File: config.mk
export PLATFORM = asap7
export DESIGN_NAME = rr_interval_extractor_flat
export DESIGN_NICKNAME = d
export VERILOG_FILES = /design/src/rtl/rr_interval_extractor_if.sv /design/src/rtl/rr_interval_extractor.sv /design/src/flat_wrapper.sv
export SDC_FILE = /design/constraint.sdc
export NUM_CORES = 1
export LEC_CHECK = 0
export BUFFER_PORTS_ARGS = -buffer_cell BUFx2_ASAP7_75t_R
export CAP_MARGIN = 20
export CORE_MARGIN = 1
export CORE_UTILIZATION = 55
export CORNER = TC
export DETAILED_ROUTE_END_ITERATION = 10
export PLACE_DENSITY = 0.72
export SETUP_SLACK_MARGIN = 40.0
export SYNTH_ARGS = -nofsm -noshare
export SYNTH_HDL_FRONTEND = slang
export SYNTH_SLANG_ARGS = --single-unit
File: constraint.sdc
# times in ps, capacitances in fF
create_clock -name clk -period 2090 [get_ports clk]
set_input_delay 418 -clock clk [delete_from_list [all_inputs] [get_ports clk]]
set_output_delay 418 -clock clk [all_outputs]
set_load 0.5 [all_outputs]
File: src/rtl/rr_interval_extractor_if.sv
// Sample stream into the R-peak extractor and beat/timeout reports back out.
// The extractor takes the slave side; the sample source takes the master side.
interface rr_interval_extractor_if #(
  parameter int DATA_W = 12
);
  logic                     sample_en;
  logic signed [DATA_W-1:0] ecg_sample;
  logic                     r_peak;
  logic [15:0]              rr_value;
  logic                     peak_timeout;

  modport master (
    output sample_en, ecg_sample,
    input  r_peak, rr_value, peak_timeout
  );

  modport slave (
    input  sample_en, ecg_sample,
    output r_peak, rr_value, peak_timeout
  );
endinterface

File: src/rtl/rr_interval_extractor.sv
// R-peak detector: slope energy against an adaptive threshold, refractory blanking,
// no-beat timeout with threshold search-back, and beat-to-beat interval reporting.
//
// state   | meaning
// --------+-----------------------------------------------------------
// SEARCH  | waiting for slope energy to exceed the threshold
// TRACK   | following a candidate peak until it decays or times out
// REFRACT | blanking after a confirmed peak; detection input ignored
module rr_interval_extractor #(
  parameter int DATA_W      = 12,
  parameter int REFRACTORY  = 20,
  parameter int MAX_TRACK   = 10,
  parameter int RR_TIMEOUT  = 300,
  parameter int INIT_THRESH = 64,
  parameter int MIN_THRESH  = 8
) (
  input logic                  clk,
  input logic                  rst_n,
  rr_interval_extractor_if.slave bus
);

  localparam int TRK_W = $clog2(MAX_TRACK + 1);
  localparam int RC_W  = $clog2(REFRACTORY + 1);
  localparam logic [TRK_W-1:0] TRK_MAX   = TRK_W'(MAX_TRACK);
  localparam logic [RC_W-1:0]  RC_MAX    = RC_W'(REFRACTORY);
  localparam logic [15:0]      TOUT_LD   = 16'(RR_TIMEOUT);
  localparam logic [15:0]      THR_INIT  = 16'(INIT_THRESH);
  localparam logic [15:0]      SPK_INIT  = 16'(2 * INIT_THRESH);
  localparam logic [15:0]      THR_FLOOR = 16'(MIN_THRESH);

  typedef enum logic [1:0] {SEARCH, TRACK, REFRACT} state_t;

  state_t                   state_q, state_d;
  logic signed [DATA_W-1:0] x1_q, x2_q;
  logic [DATA_W-1:0]        pk_q, pk_d, pk_eff;
  logic [TRK_W-1:0]         trk_q, trk_d;
  logic [RC_W-1:0]          rcnt_q, rcnt_d;
  logic [15:0]              spk_q, thresh_q, since_q, tout_q;
  logic                     armed_q, r_peak_q, to_q;
  logic [15:0]              rr_q;

  logic signed [DATA_W:0] d;
  logic [DATA_W:0]        d_abs;
  logic [DATA_W-1:0]      e;
  logic                   confirm, since_sat, tout_hit, timeout;
  logic [15:0]            spk_new, thr_conf, thr_half;

  // Slope energy; |d| only exceeds DATA_W bits when d is the most negative value.
  always_comb begin
    d     = {bus.ecg_sample[DATA_W-1], bus.ecg_sample} - {x2_q[DATA_W-1], x2_q};
    d_abs = d[DATA_W] ? $unsigned(-d) : $unsigned(d);
    e     = d_abs[DATA_W] ? {DATA_W{1'b1}} : d_abs[DATA_W-1:0];
  end

  always_comb begin
    state_d = state_q;
    pk_d    = pk_q;
    trk_d   = trk_q;
    rcnt_d  = rcnt_q;
    pk_eff  = pk_q;
    confirm = 1'b0;
    case (state_q)
      SEARCH: begin
        if (16'(e) > thresh_q) begin
          state_d = TRACK;
          pk_d    = e;
          trk_d   = TRK_W'(1);
        end
      end
      TRACK: begin
        if (e >= pk_q) pk_eff = e;
        pk_d = pk_eff;
        if ((e < (pk_q >> 1)) || (trk_q == TRK_MAX)) confirm = 1'b1;
        else trk_d = trk_q + TRK_W'(1);
      end
      REFRACT: begin
        if (rcnt_q == RC_MAX) state_d = SEARCH;
        else rcnt_d = rcnt_q + RC_W'(1);
      end
      default: state_d = SEARCH;
    endcase
    if (confirm) begin
      state_d = REFRACT;
      rcnt_d  = RC_W'(1);
    end
  end

  // tout_q tracks the distance to the next multiple of RR_TIMEOUT in since_q,
  // frozen together with since_q once the interval counter saturates.
  always_comb begin
    since_sat = (since_q == 16'hFFFF);
    tout_hit  = !since_sat && (tout_q == 16'd1);
    timeout   = tout_hit && (state_q != REFRACT) && !confirm;
    spk_new   = spk_q - (spk_q >> 3) + 16'(pk_eff >> 3);
    thr_conf  = ((spk_new >> 1) > THR_FLOOR) ? (spk_new >> 1) : THR_FLOOR;
    thr_half  = ((thresh_q >> 1) > THR_FLOOR) ? (thresh_q >> 1) : THR_FLOOR;
  end

  always_ff @(posedge clk or negedge rst_n) begin
    if (!rst_n) begin
      state_q  <= SEARCH;
      x1_q     <= '0;
      x2_q     <= '0;
      pk_q     <= '0;
      trk_q    <= '0;
      rcnt_q   <= '0;
      spk_q    <= SPK_INIT;
      thresh_q <= THR_INIT;
      since_q  <= '0;
      tout_q   <= TOUT_LD;
      armed_q  <= 1'b0;
      r_peak_q <= 1'b0;
      to_q     <= 1'b0;
      rr_q     <= '0;
    end else if (bus.sample_en) begin
      state_q  <= state_d;
      x2_q     <= x1_q;
      x1_q     <= bus.ecg_sample;
      pk_q     <= pk_d;
      trk_q    <= trk_d;
      rcnt_q   <= rcnt_d;
      r_peak_q <= confirm && armed_q;
      to_q     <= timeout;
      if (confirm) begin
        since_q  <= 16'd1;
        tout_q   <= TOUT_LD - 16'd1;
        spk_q    <= spk_new;
        thresh_q <= thr_conf;
        armed_q  <= 1'b1;
        if (armed_q) rr_q <= since_q;
      end else begin
        if (!since_sat) begin
          since_q <= since_q + 16'd1;
          tout_q  <= tout_hit ? TOUT_LD : tout_q - 16'd1;
        end
        if (timeout) thresh_q <= thr_half;
      end
    end
  end

  assign bus.r_peak       = r_peak_q;
  assign bus.rr_value     = rr_q;
  assign bus.peak_timeout = to_q;

endmodule

File: src/flat_wrapper.sv
// flat-port wrapper written by rule: the top's interface ports become plain ports
module rr_interval_extractor_flat 
#(
  parameter int DATA_W      = 12,
  parameter int REFRACTORY  = 20,
  parameter int MAX_TRACK   = 10,
  parameter int RR_TIMEOUT  = 300,
  parameter int INIT_THRESH = 64,
  parameter int MIN_THRESH  = 8
)
  (clk, rst_n, bus_sample_en, bus_ecg_sample, bus_r_peak, bus_rr_value, bus_peak_timeout);
  rr_interval_extractor_if #(.DATA_W(DATA_W)) bus_i ();
  input logic clk;
  input logic rst_n;
  input wire logic [$bits(bus_i.sample_en)-1:0] bus_sample_en;
  input wire logic [$bits(bus_i.ecg_sample)-1:0] bus_ecg_sample;
  output wire logic [$bits(bus_i.r_peak)-1:0] bus_r_peak;
  output wire logic [$bits(bus_i.rr_value)-1:0] bus_rr_value;
  output wire logic [$bits(bus_i.peak_timeout)-1:0] bus_peak_timeout;
  assign bus_i.sample_en = bus_sample_en;
  assign bus_i.ecg_sample = bus_ecg_sample;
  assign bus_r_peak = bus_i.r_peak;
  assign bus_rr_value = bus_i.rr_value;
  assign bus_peak_timeout = bus_i.peak_timeout;
  rr_interval_extractor #(.DATA_W(DATA_W), .REFRACTORY(REFRACTORY), .MAX_TRACK(MAX_TRACK), .RR_TIMEOUT(RR_TIMEOUT), .INIT_THRESH(INIT_THRESH), .MIN_THRESH(MIN_THRESH)) u_core (.clk(clk), .rst_n(rst_n), .bus(bus_i));
endmodule
==> out/results.tsv, run 1 <==
metric	value	unit
run status	completed	
commonest register cell after synthesis	DFFASRHQNx1	
Setup CP Type	input port to flop	
Final Instance Count excl. Fillers	1262	
GRT Overall Usage	10.01	%
arrival time worst endpoint	1870	ps
drt total wl	2.606	mm
r2r worst-path depth	39	
Root Buffer	BUFx4	
DP HPWL	1.936	mm
yosys warns	1	
Syn Std Cell Area	137.1	um^2
Synth Instances	988	
hold_buf cts	0	
fin util	62.08	%
clock period minus worst slack	1798	ps
Core ar.	246.1	um^2
Commonest cells post-synth	129 x DFFASRHQNx1, 99 x AO21x1, 86 x INVx1	
Post-DP Area	146.0	um^2
critical path launch point type	input port	
row count	58	
Final Cycle Share	86.05	%
cell family with most CP delay	adder cells	
Min-Delay Path Class	flop to flop	
Clock Tree Buf Depth	2	
routed vias	9729	
pwr dens	4364	nW/um^2
Initial Util	55.71	%
final weighted congestion of routability-driven global placement	0.5896	
Setup TNS	0	ps
Via-to-Cell Ratio	7.709	
filler cell count	1301	
nets	1161	
hold path endpoint	u_core.thresh_q[14]	
H-tree depth	4	
largest net degree at the start of global routing	70	
TritonCTS buffer count	17	
Clock Latency Late Sink	86	ps
die span in x	17.79	um
register area	48.90	um^2
vias in the first global route	8467	
I/O pins	33	
required time of the critical path	2162	ps
first-pass GRT wire length	4.210	mm
MaxCap Viol Count	0	
Setup crit end kind	flop	
Synth-to-Final Area Change	11.44	%
Synth top area share	35.67	%
post_cts resized	0	
mean routed wirelength per cell	2.065	um
Max Clock Skew	6.337	ps
layout cell share with drive strength beyond 1	31.33	%
Design Area, Final	152.8	um^2
Die Y-Extent	17.79	um
Worst Hold Launch	u_core.thresh_q[14]	
Area contributors post-synth	DFFASRHQNx1 36%, AO21x1 6.3%, XNOR2x2 5.4%	
drt pass-1 iters	4	
IO buf count	32	
Worst-Margin Slew	237.4	ps
Leak	100.7	nW
gr ovfl total	0	
# clock sinks	129	
r2r startpoint	u_core.x2_q[1]	
sequential-to-total area share from yosys stat	35.67	%
Post-synth ARST share	100.0	%
WP buf/inv	5	
Worst Path Max Fanout	12	
Remaining DRCs	0	
final antenna-violating net count	0	
synth unique cells	38	
critical-path cell with the highest stage delay	FAx1	
die area	316.4	um^2
RSZ-0062 raised after global routing	no	
R2R Path End	u_core.thresh_q[1]	
Max-slew headroom	25.80	%
most used cell, CP	MAJx2	
area occupied by multi-input gates	81.49	um^2
postcts setup bufs	0	
Worst-path clk slew	17	ps
most common cell in the netlist	DFFASRHQNx1	
Yosys top cell by area	DFFASRHQNx1	
initial DRC count	256	
placed insts	1230	
Hold Vio Cnt, Final	0	
CTS tree	built	
worst vdd ir	4032	uV
setup violators final	0	
Critical Path Max Stage Delay	85	ps
Antenna diodes	0	
Reg2Reg Setup Slack	563	ps
depth of the worst hold-timing path	1	
Post-Synthesis Mean Instance Area	0.1387	um^2
Pins Over Slew Limit	0	
f_max	0.5560	GHz
Seq cells post-synth	129	
stage by stage:
| stage | power (mW) | hold WS [ps] | worst slack (ps) |
|---|---|---|---|
| after global routing | 0.6930 | 61.31 | 254.2 |
| after floorplan | 0.5380 | 55.37 | 354.1 |
| after CTS | 0.6670 | 60.38 | 305.3 |
| final | 0.6667 | 60.15 | 291.5 |
| after global placement | 0.5857 | 61.16 | 236.7 |
| after detailed placement | 0.5878 | 60.87 | 218.9 |
placed cells by master (no fill, tap or decap), types with 30 or more instances in the layout:
cell and instances:
BUFx2 31, INVx1 86, AO21x1 99, NAND2x1 65
DFFASRHQNx1 129, XNOR2x2 46, NOR2x1 54, AOI21x1 30
OA21x2 62, AND3x1 43, AND2x2 60, OR3x1 36
TIEHIx1 129, MAJx2 33
per-layer routing:
layer / track usage (%) / vias to the layer above / wire [um]
M1: - / 3587 / -
M2: 25.21 / 5545 / 1020
M3: 20.15 / 548 / 1317
M4: 1.955 / 49 / 229
M5: 1.718 / 0 / 39
M6: 0 / 0 / 0
M7: 0 / - / 0
how the worst max path moves through the flow:
stage / start / to / depth (start not counted)
after floorplan: bus_ecg_sample[2] / u_core.thresh_q[3] / 39
after CTS: bus_ecg_sample[4] / u_core.thresh_q[2] / 40
after detailed placement: bus_ecg_sample[4] / u_core.thresh_q[3] / 40
after global placement: bus_ecg_sample[4] / u_core.thresh_q[3] / 40
after global routing: bus_ecg_sample[3] / u_core.thresh_q[2] / 40
final: bus_ecg_sample[3] / u_core.thresh_q[1] / 40
power breakdown:
part | internal (mW) | switching (mW) | total (mW)
Sequential | 0.110 | 0.0357 | 0.145
Clock | 0.0390 | 0.0390 | 0.0781
Combinational | 0.223 | 0.220 | 0.443
Total | 0.372 | 0.295 | 0.667
registers in the layout (all words and copies together) (netlist names):
signal / cells
u_core.state_q: 2
u_core.thresh_q: 15
u_core.spk_q: 16
u_core.bus.r_peak: 1
u_core.armed_q: 1
u_core.trk_q: 4
u_core.x2_q: 12
u_core.rcnt_q: 5
u_core.bus.peak_timeout: 1
u_core.tout_q: 16
u_core.since_q: 16
u_core.pk_q: 12
u_core.bus.rr_value: 16
u_core.x1_q: 12
cell families after synthesis:
logic type / count (synthesis) / synth area share, %
buffers and inverters: 125 / 4.850
and+or+nand+nor: 319 / 21.19
adders and majority gates: 46 / 5.095
AOI/OAI and AO/OA: 294 / 24.51
other: 1 / 0.03191
xor gates and xnor gates: 74 / 8.658
DFF: 129 / 35.67
final cells by class:
| type | count | area share (%) |
|---|---|---|
| sequential | 129 | 32.01 |
| tie | 129 | 3.693 |
| inverter | 86 | 2.462 |
| tap | 116 | 2.214 |
| multi-input combinational | 733 | 53.34 |
| clock inverter | 15 | 2.243 |
| timing repair buffer | 37 | 1.832 |
| clock buffer | 17 | 2.205 |
Power figures use the tool's default switching activity.
==> inputs of run 2 (changes only) <==
CTS_CLUSTER_SIZE = 30   (was unset)
clock period = 1832 ps   (was 2090 ps; I/O delays follow)
==> out/results.tsv, run 2 (synthesized netlist as in run 1, its figures left out) <==
metric	value	unit	change
Synth-to-Final Area Change	11.36	%	about the same
die span in x	17.79	um	unchanged
critical path launch point type	input port		
Remaining DRCs	0		unchanged
first-pass GRT wire length	4.221	mm	+0.26%
gr ovfl total	0		unchanged
GR Util M4	1.491	%	-0.46 points
area occupied by multi-input gates	81.49	um^2	unchanged
Antenna diodes	0		unchanged
f_max	0.5898	GHz	
drt pass-1 iters	6		+2
Initial Util	55.71	%	unchanged
post_cts resized	0		unchanged
Setup crit end kind	flop		
Internal	0.4246	mW	+14%
filler cell count	1319		+1.4%
Max Clock Skew	6.893	ps	+0.5560 ps
arrival time worst endpoint	1766	ps	-104 ps
final antenna-violating net count	0		unchanged
Sw Pwr	0.3380	mW	+15%
Setup CP Type	input port to flop		
Die Y-Extent	17.79	um	unchanged
clock period minus worst slack	1695	ps	
H-tree depth	4		unchanged
Via-to-Cell Ratio	7.619		-1.2%
Leak	100.9	nW	+0.28%
I/O pins	33		unchanged
final weighted congestion of routability-driven global placement	0.5731		-2.8%
drt total wl	2.604	mm	about the same
most frequent cells in the layout	129 x DFFASRHQNx1, 129 x TIEHIx1, 99 x AO21x1, 86 x INVx1, 65 x NAND2x1		
run status	completed		
M2 usage	24.86	%	-0.35 points
mean routed wirelength per cell	2.060	um	-0.23%
DP HPWL	1.939	mm	+0.14%
Setup TNS	0	ps	unchanged
most used routing layer	M2		
Root Buffer	BUFx4		
register area	48.90	um^2	unchanged
CTS tree	built		
pre-CTS setup slack	68.52	ps	-150.4 ps
vias in the first global route	8544		+0.91%
setup violators final	0		unchanged
# clock sinks	129		unchanged
required time of the critical path	1903	ps	-259 ps
most used cell, CP	MAJx2		
Worst Hold Slack	60.77	ps	+0.6207 ps
Final Cycle Share	92.55	%	
worst setup margin	136.5	ps	-155.0 ps
Switching Fraction	44.32	%	+0.087 points
worst vdd ir	5096	uV	+26%
TritonCTS buffer count	17		unchanged
MaxCap Viol Count	0		unchanged
Clock Tree Buf Depth	2		unchanged
initial DRC count	253		-1.2%
die area	316.4	um^2	unchanged
Min-Delay Path Class	flop to flop		
Worst-path clk slew	17	ps	about the same
Clock Power Share	11.8	%	about the same
M3 Use GR	20.34	%	+0.19 points
critical-path cell with the highest stage delay	FAx1		
pwr dens	4996	nW/um^2	+14%
largest net degree at the start of global routing	80		+14%
row count	58		unchanged
Core ar.	246.1	um^2	unchanged
RSZ-0062 raised after global routing	no		
postcts setup bufs	0		unchanged
GRT Overall Usage	9.990	%	-0.020 points
routed vias	9631		-1.0%
Hold Vio Cnt, Final	0		unchanged
register share of total power	21.7	%	about the same
Pins Over Slew Limit	0		unchanged
Power Total	0.7627	mW	+14%
layout cell share with drive strength beyond 1	31.45	%	+0.12 points
combinational power share	66.5	%	about the same
Worst Path Max Fanout	12		unchanged
Clock Latency Late Sink	86	ps	about the same
Max-slew headroom	4.066	%	-22 points
IO buf count	32		unchanged
Critical Path Max Stage Delay	88	ps	+3 ps
nets	1163		+0.17%
hold_buf cts	0		unchanged
Worst-Margin Slew	307.0	ps	+69.54 ps
[run 2: changes by cell type in the layout (fill, tap and decap cells not counted)]
| cell | delta |
|---|---|
| INVx5 | -2 |
| INVx6 | +1 |
| CKINVDCx5p33 | -1 |
| CKINVDCx6p67 | +1 |
| CKINVDCx10 | +1 |
| BUFx3 | +2 |
| CKINVDCx8 | -3 |
| INVx4 | +1 |
| INVx8 | +2 |
[run 2: cell type report]
class                      instances  share of cell area (%)
clock inverter                    15                   2.053
tap                              116                   2.216
inverter                          86                   2.464
multi-input combinational        733                   53.38
clock buffer                      17                   2.206
tie                              129                   3.696
timing repair buffer              39                   1.948
sequential                       129                   32.03
[run 2: metrics by stage]
stage	instances	cell area, um^2	util [%]
3_3_place_gp	1232	146.2	59.39
5_1_grt	1264	152.7	62.03
3_5_place_dp	1232	146.2	59.39
4_1_cts	1264	152.7	62.03
2_1_floorplan	1116	142.7	-
6_report	1264	152.7	62.03
[run 2: metal layers]
layer  share of wire [%]  wire length, um
M6                     0                0
M7                     0                0
M2                    39             1013
M5                   2.0               53
M3                    51             1321
M4                   8.3              216
[run 2: critical path, delay by kind of cell]
| kind | cells | cell delay [ps] |
|---|---|---|
| AO/OA/AOI/OAI | 13 | 438 |
| XOR/XNOR | 1 | 35 |
| buffers and inverters | 5 | 108 |
| AND/OR/NAND/NOR | 8 | 296 |
| adder cells (fa/ha/maj) | 13 | 515 |
[run 2: power by group through the flow]
stage	clock (mW)	sequential [mW]	combinational, mW
after floorplan	0	0.155	0.458
after global placement	0	0.167	0.502
after detailed placement	0	0.167	0.504
after CTS	0.0907	0.166	0.506
after global routing	0.0936	0.168	0.529
final	0.0898	0.166	0.507
[run 2: path summary, 6_finish.rpt]
path / slack (ps) / startpoint / end / depth (start not counted)
max: 137 / bus_ecg_sample[1] / u_core.thresh_q[1] / 40
min: 61 / u_core.thresh_q[14] / u_core.thresh_q[14] / 1
max reg2reg: 342 / u_core.x2_q[1] / u_core.thresh_q[1] / 39
min reg2reg: 61 / u_core.thresh_q[14] / u_core.thresh_q[14] / 1
max in group asynchronous: 1348 / rst_n / u_core.spk_q[7] / 2
min in group asynchronous: 291 / rst_n / u_core.tout_q[11] / 1
==> inputs of run 3 (changes only) <==
CORE_ASPECT_RATIO = 1.5   (was unset)
CORE_MARGIN = 2.5   (was 1)
==> out/results.tsv, run 3 (synthesized netlist as in run 1, its figures left out) <==
metric	value	unit	change
R2R Path End	u_core.thresh_q[1]		
initial DRC count	231		-8.7%
combinational power share	66.5	%	about the same
Remaining DRCs	0		unchanged
mean routed wirelength per cell	2.030	um	-1.4%
I/O pins	33		unchanged
RSZ-0062 raised after global routing	no		
Setup CP Type	input port to flop		
DP HPWL	2.000	mm	+3.2%
run status	completed		
Sw Pwr	0.3259	mW	-3.6%
Initial Util	56.43	%	+0.73 points
Die Y-Extent	24.34	um	+37%
drt total wl	2.611	mm	+0.27%
Leak	100.5	nW	-0.42%
f_max	0.5837	GHz	-1.0%
Setup crit end kind	flop		
vias in the first global route	8621		+0.90%
Root Buffer	BUFx4		
r2r startpoint	u_core.x2_q[1]		
gr ovfl total	0		unchanged
Min-Delay Path Class	flop to flop		
hold_buf cts	0		unchanged
depth of the worst hold-timing path	1		unchanged
Final Cycle Share	93.51	%	+0.97 points
GRT Overall Usage	7.265	%	-2.7 points
nets	1161		-0.17%
Synth-to-Final Area Change	11.22	%	
postcts setup bufs	0		unchanged
critical-path cell with the highest stage delay	FAx1		
Antenna diodes	0		unchanged
Max-slew headroom	23.83	%	+20 points
clock period minus worst slack	1713	ps	+17.71 ps
crit path to	u_core.thresh_q[1]		
H-tree depth	4		unchanged
pwr dens	4948	nW/um^2	-0.97%
Clock Power Share	11.6	%	-0.2 points
TritonCTS buffer count	17		unchanged
required time of the critical path	1902	ps	about the same
critical path launch point type	input port		
largest net degree at the start of global routing	67		-16%
worst setup margin	118.8	ps	-17.71 ps
die area	435.4	um^2	+38%
Pins Over Slew Limit	0		unchanged
most frequent cells in the layout	129 x DFFASRHQNx1, 129 x TIEHIx1, 99 x AO21x1, 86 x INVx1, 65 x NAND2x1		
Reg2Reg Setup Slack	340	ps	-2 ps
first-pass GRT wire length	4.232	mm	+0.26%
most used cell, CP	MAJx2		
MaxCap Viol Count	0		unchanged
worst vdd ir	2610	uV	-49%
Switching Fraction	43.20	%	-1.1 points
Internal	0.4284	mW	+0.90%
pre-CTS setup slack	45.11	ps	-23.42 ps
Worst-path clk slew	15	ps	-2 ps
final antenna-violating net count	0		unchanged
fin util	62.77	%	+0.73 points
final weighted congestion of routability-driven global placement	0.6082		+6.1%
Max Clock Skew	6.932	ps	+0.03933 ps
Hold Vio Cnt, Final	0		unchanged
setup violators final	0		unchanged
Setup TNS	0	ps	unchanged
CP startpoint	bus_ecg_sample[3]		
register share of total power	21.9	%	+0.2 points
routed vias	9318		-3.2%
die span in x	17.89	um	+0.58%
r2r worst-path depth	38		-2.6%
layout cell share with drive strength beyond 1	31.33	%	-0.12 points
# clock sinks	129		unchanged
Worst-Margin Slew	243.7	ps	-63.24 ps
Clock Latency Late Sink	85	ps	about the same
Critical Path Max Stage Delay	84	ps	-4 ps
arrival time worst endpoint	1783	ps	+17 ps
Clock Tree Buf Depth	2		unchanged
Worst Path Max Fanout	12		unchanged
Via-to-Cell Ratio	7.246		-4.9%
post_cts resized	0		unchanged
drt pass-1 iters	4		-2
CTS tree	built		
IO buf count	32		unchanged
Core ar.	242.9	um^2	-1.3%
row count	70		+21%
==> run 3: cell type report <==
class	count	area (um^2)
Timing Repair Buffer	37	2.799
Clock inverter	11	1.764
Sequential cell	129	48.90
Clock buffer	21	4.024
Tap cell	140	4.082
Tie cell	129	5.642
Multi-Input combinational cell	733	81.49
Fill cell	1336	90.44
Inverter	86	3.762
==> run 3: per-layer routing <==
| metal | wire (um) | track usage, % | vias to the layer above |
|---|---|---|---|
| M1 | - | - | 3588 |
| M2 | 921 | 14.36 | 5333 |
| M3 | 1482 | 17.11 | 357 |
| M4 | 158 | 1.662 | 40 |
| M5 | 48 | 1.652 | 0 |
| M6 | 0 | 0 | 0 |
| M7 | 0 | 0 | - |
==> run 3: stage by stage <==
stage               instances  area (um^2)  hold slack [ps]  power, mW
floorplan                1116        142.7            55.37     0.6138
global placement         1254        146.7            61.65     0.6656
detailed placement       1254        146.7            61.25     0.6681
CTS                      1286        152.5            62.41     0.7561
global route             1286        152.5            63.72     0.7844
finish                   1286        152.5            62.73     0.7543
==> run 3: worst max-delay path: cells and delay by family <==
kind            cells  cell delay (ps)
simple gates        8              329
xor+xnor            2               76
buf+inv             4              119
compound gates     12              402
fa+ha+maj          13              483
==> run 3: how the worst min path moves through the flow <==
stage / from / endpoint / slack, ps
final: u_core.thresh_q[14] / u_core.thresh_q[14] / 63
after global routing: u_core.thresh_q[14] / u_core.thresh_q[14] / 64
after CTS: u_core.thresh_q[14] / u_core.thresh_q[14] / 62
after detailed placement: u_core.thresh_q[12] / u_core.thresh_q[12] / 61
after global placement: u_core.thresh_q[12] / u_core.thresh_q[12] / 62
after floorplan: u_core.bus.peak_timeout / u_core.bus.peak_timeout / 55
==> run 3: power by group through the flow <==
stage / clock [mW] / sequential (mW) / combinational [mW]
after global routing: 0.0913 / 0.168 / 0.525
after floorplan: 0 / 0.155 / 0.458
after CTS: 0.0882 / 0.165 / 0.503
final: 0.0875 / 0.165 / 0.501
after detailed placement: 0 / 0.167 / 0.501
after global placement: 0 / 0.167 / 0.499
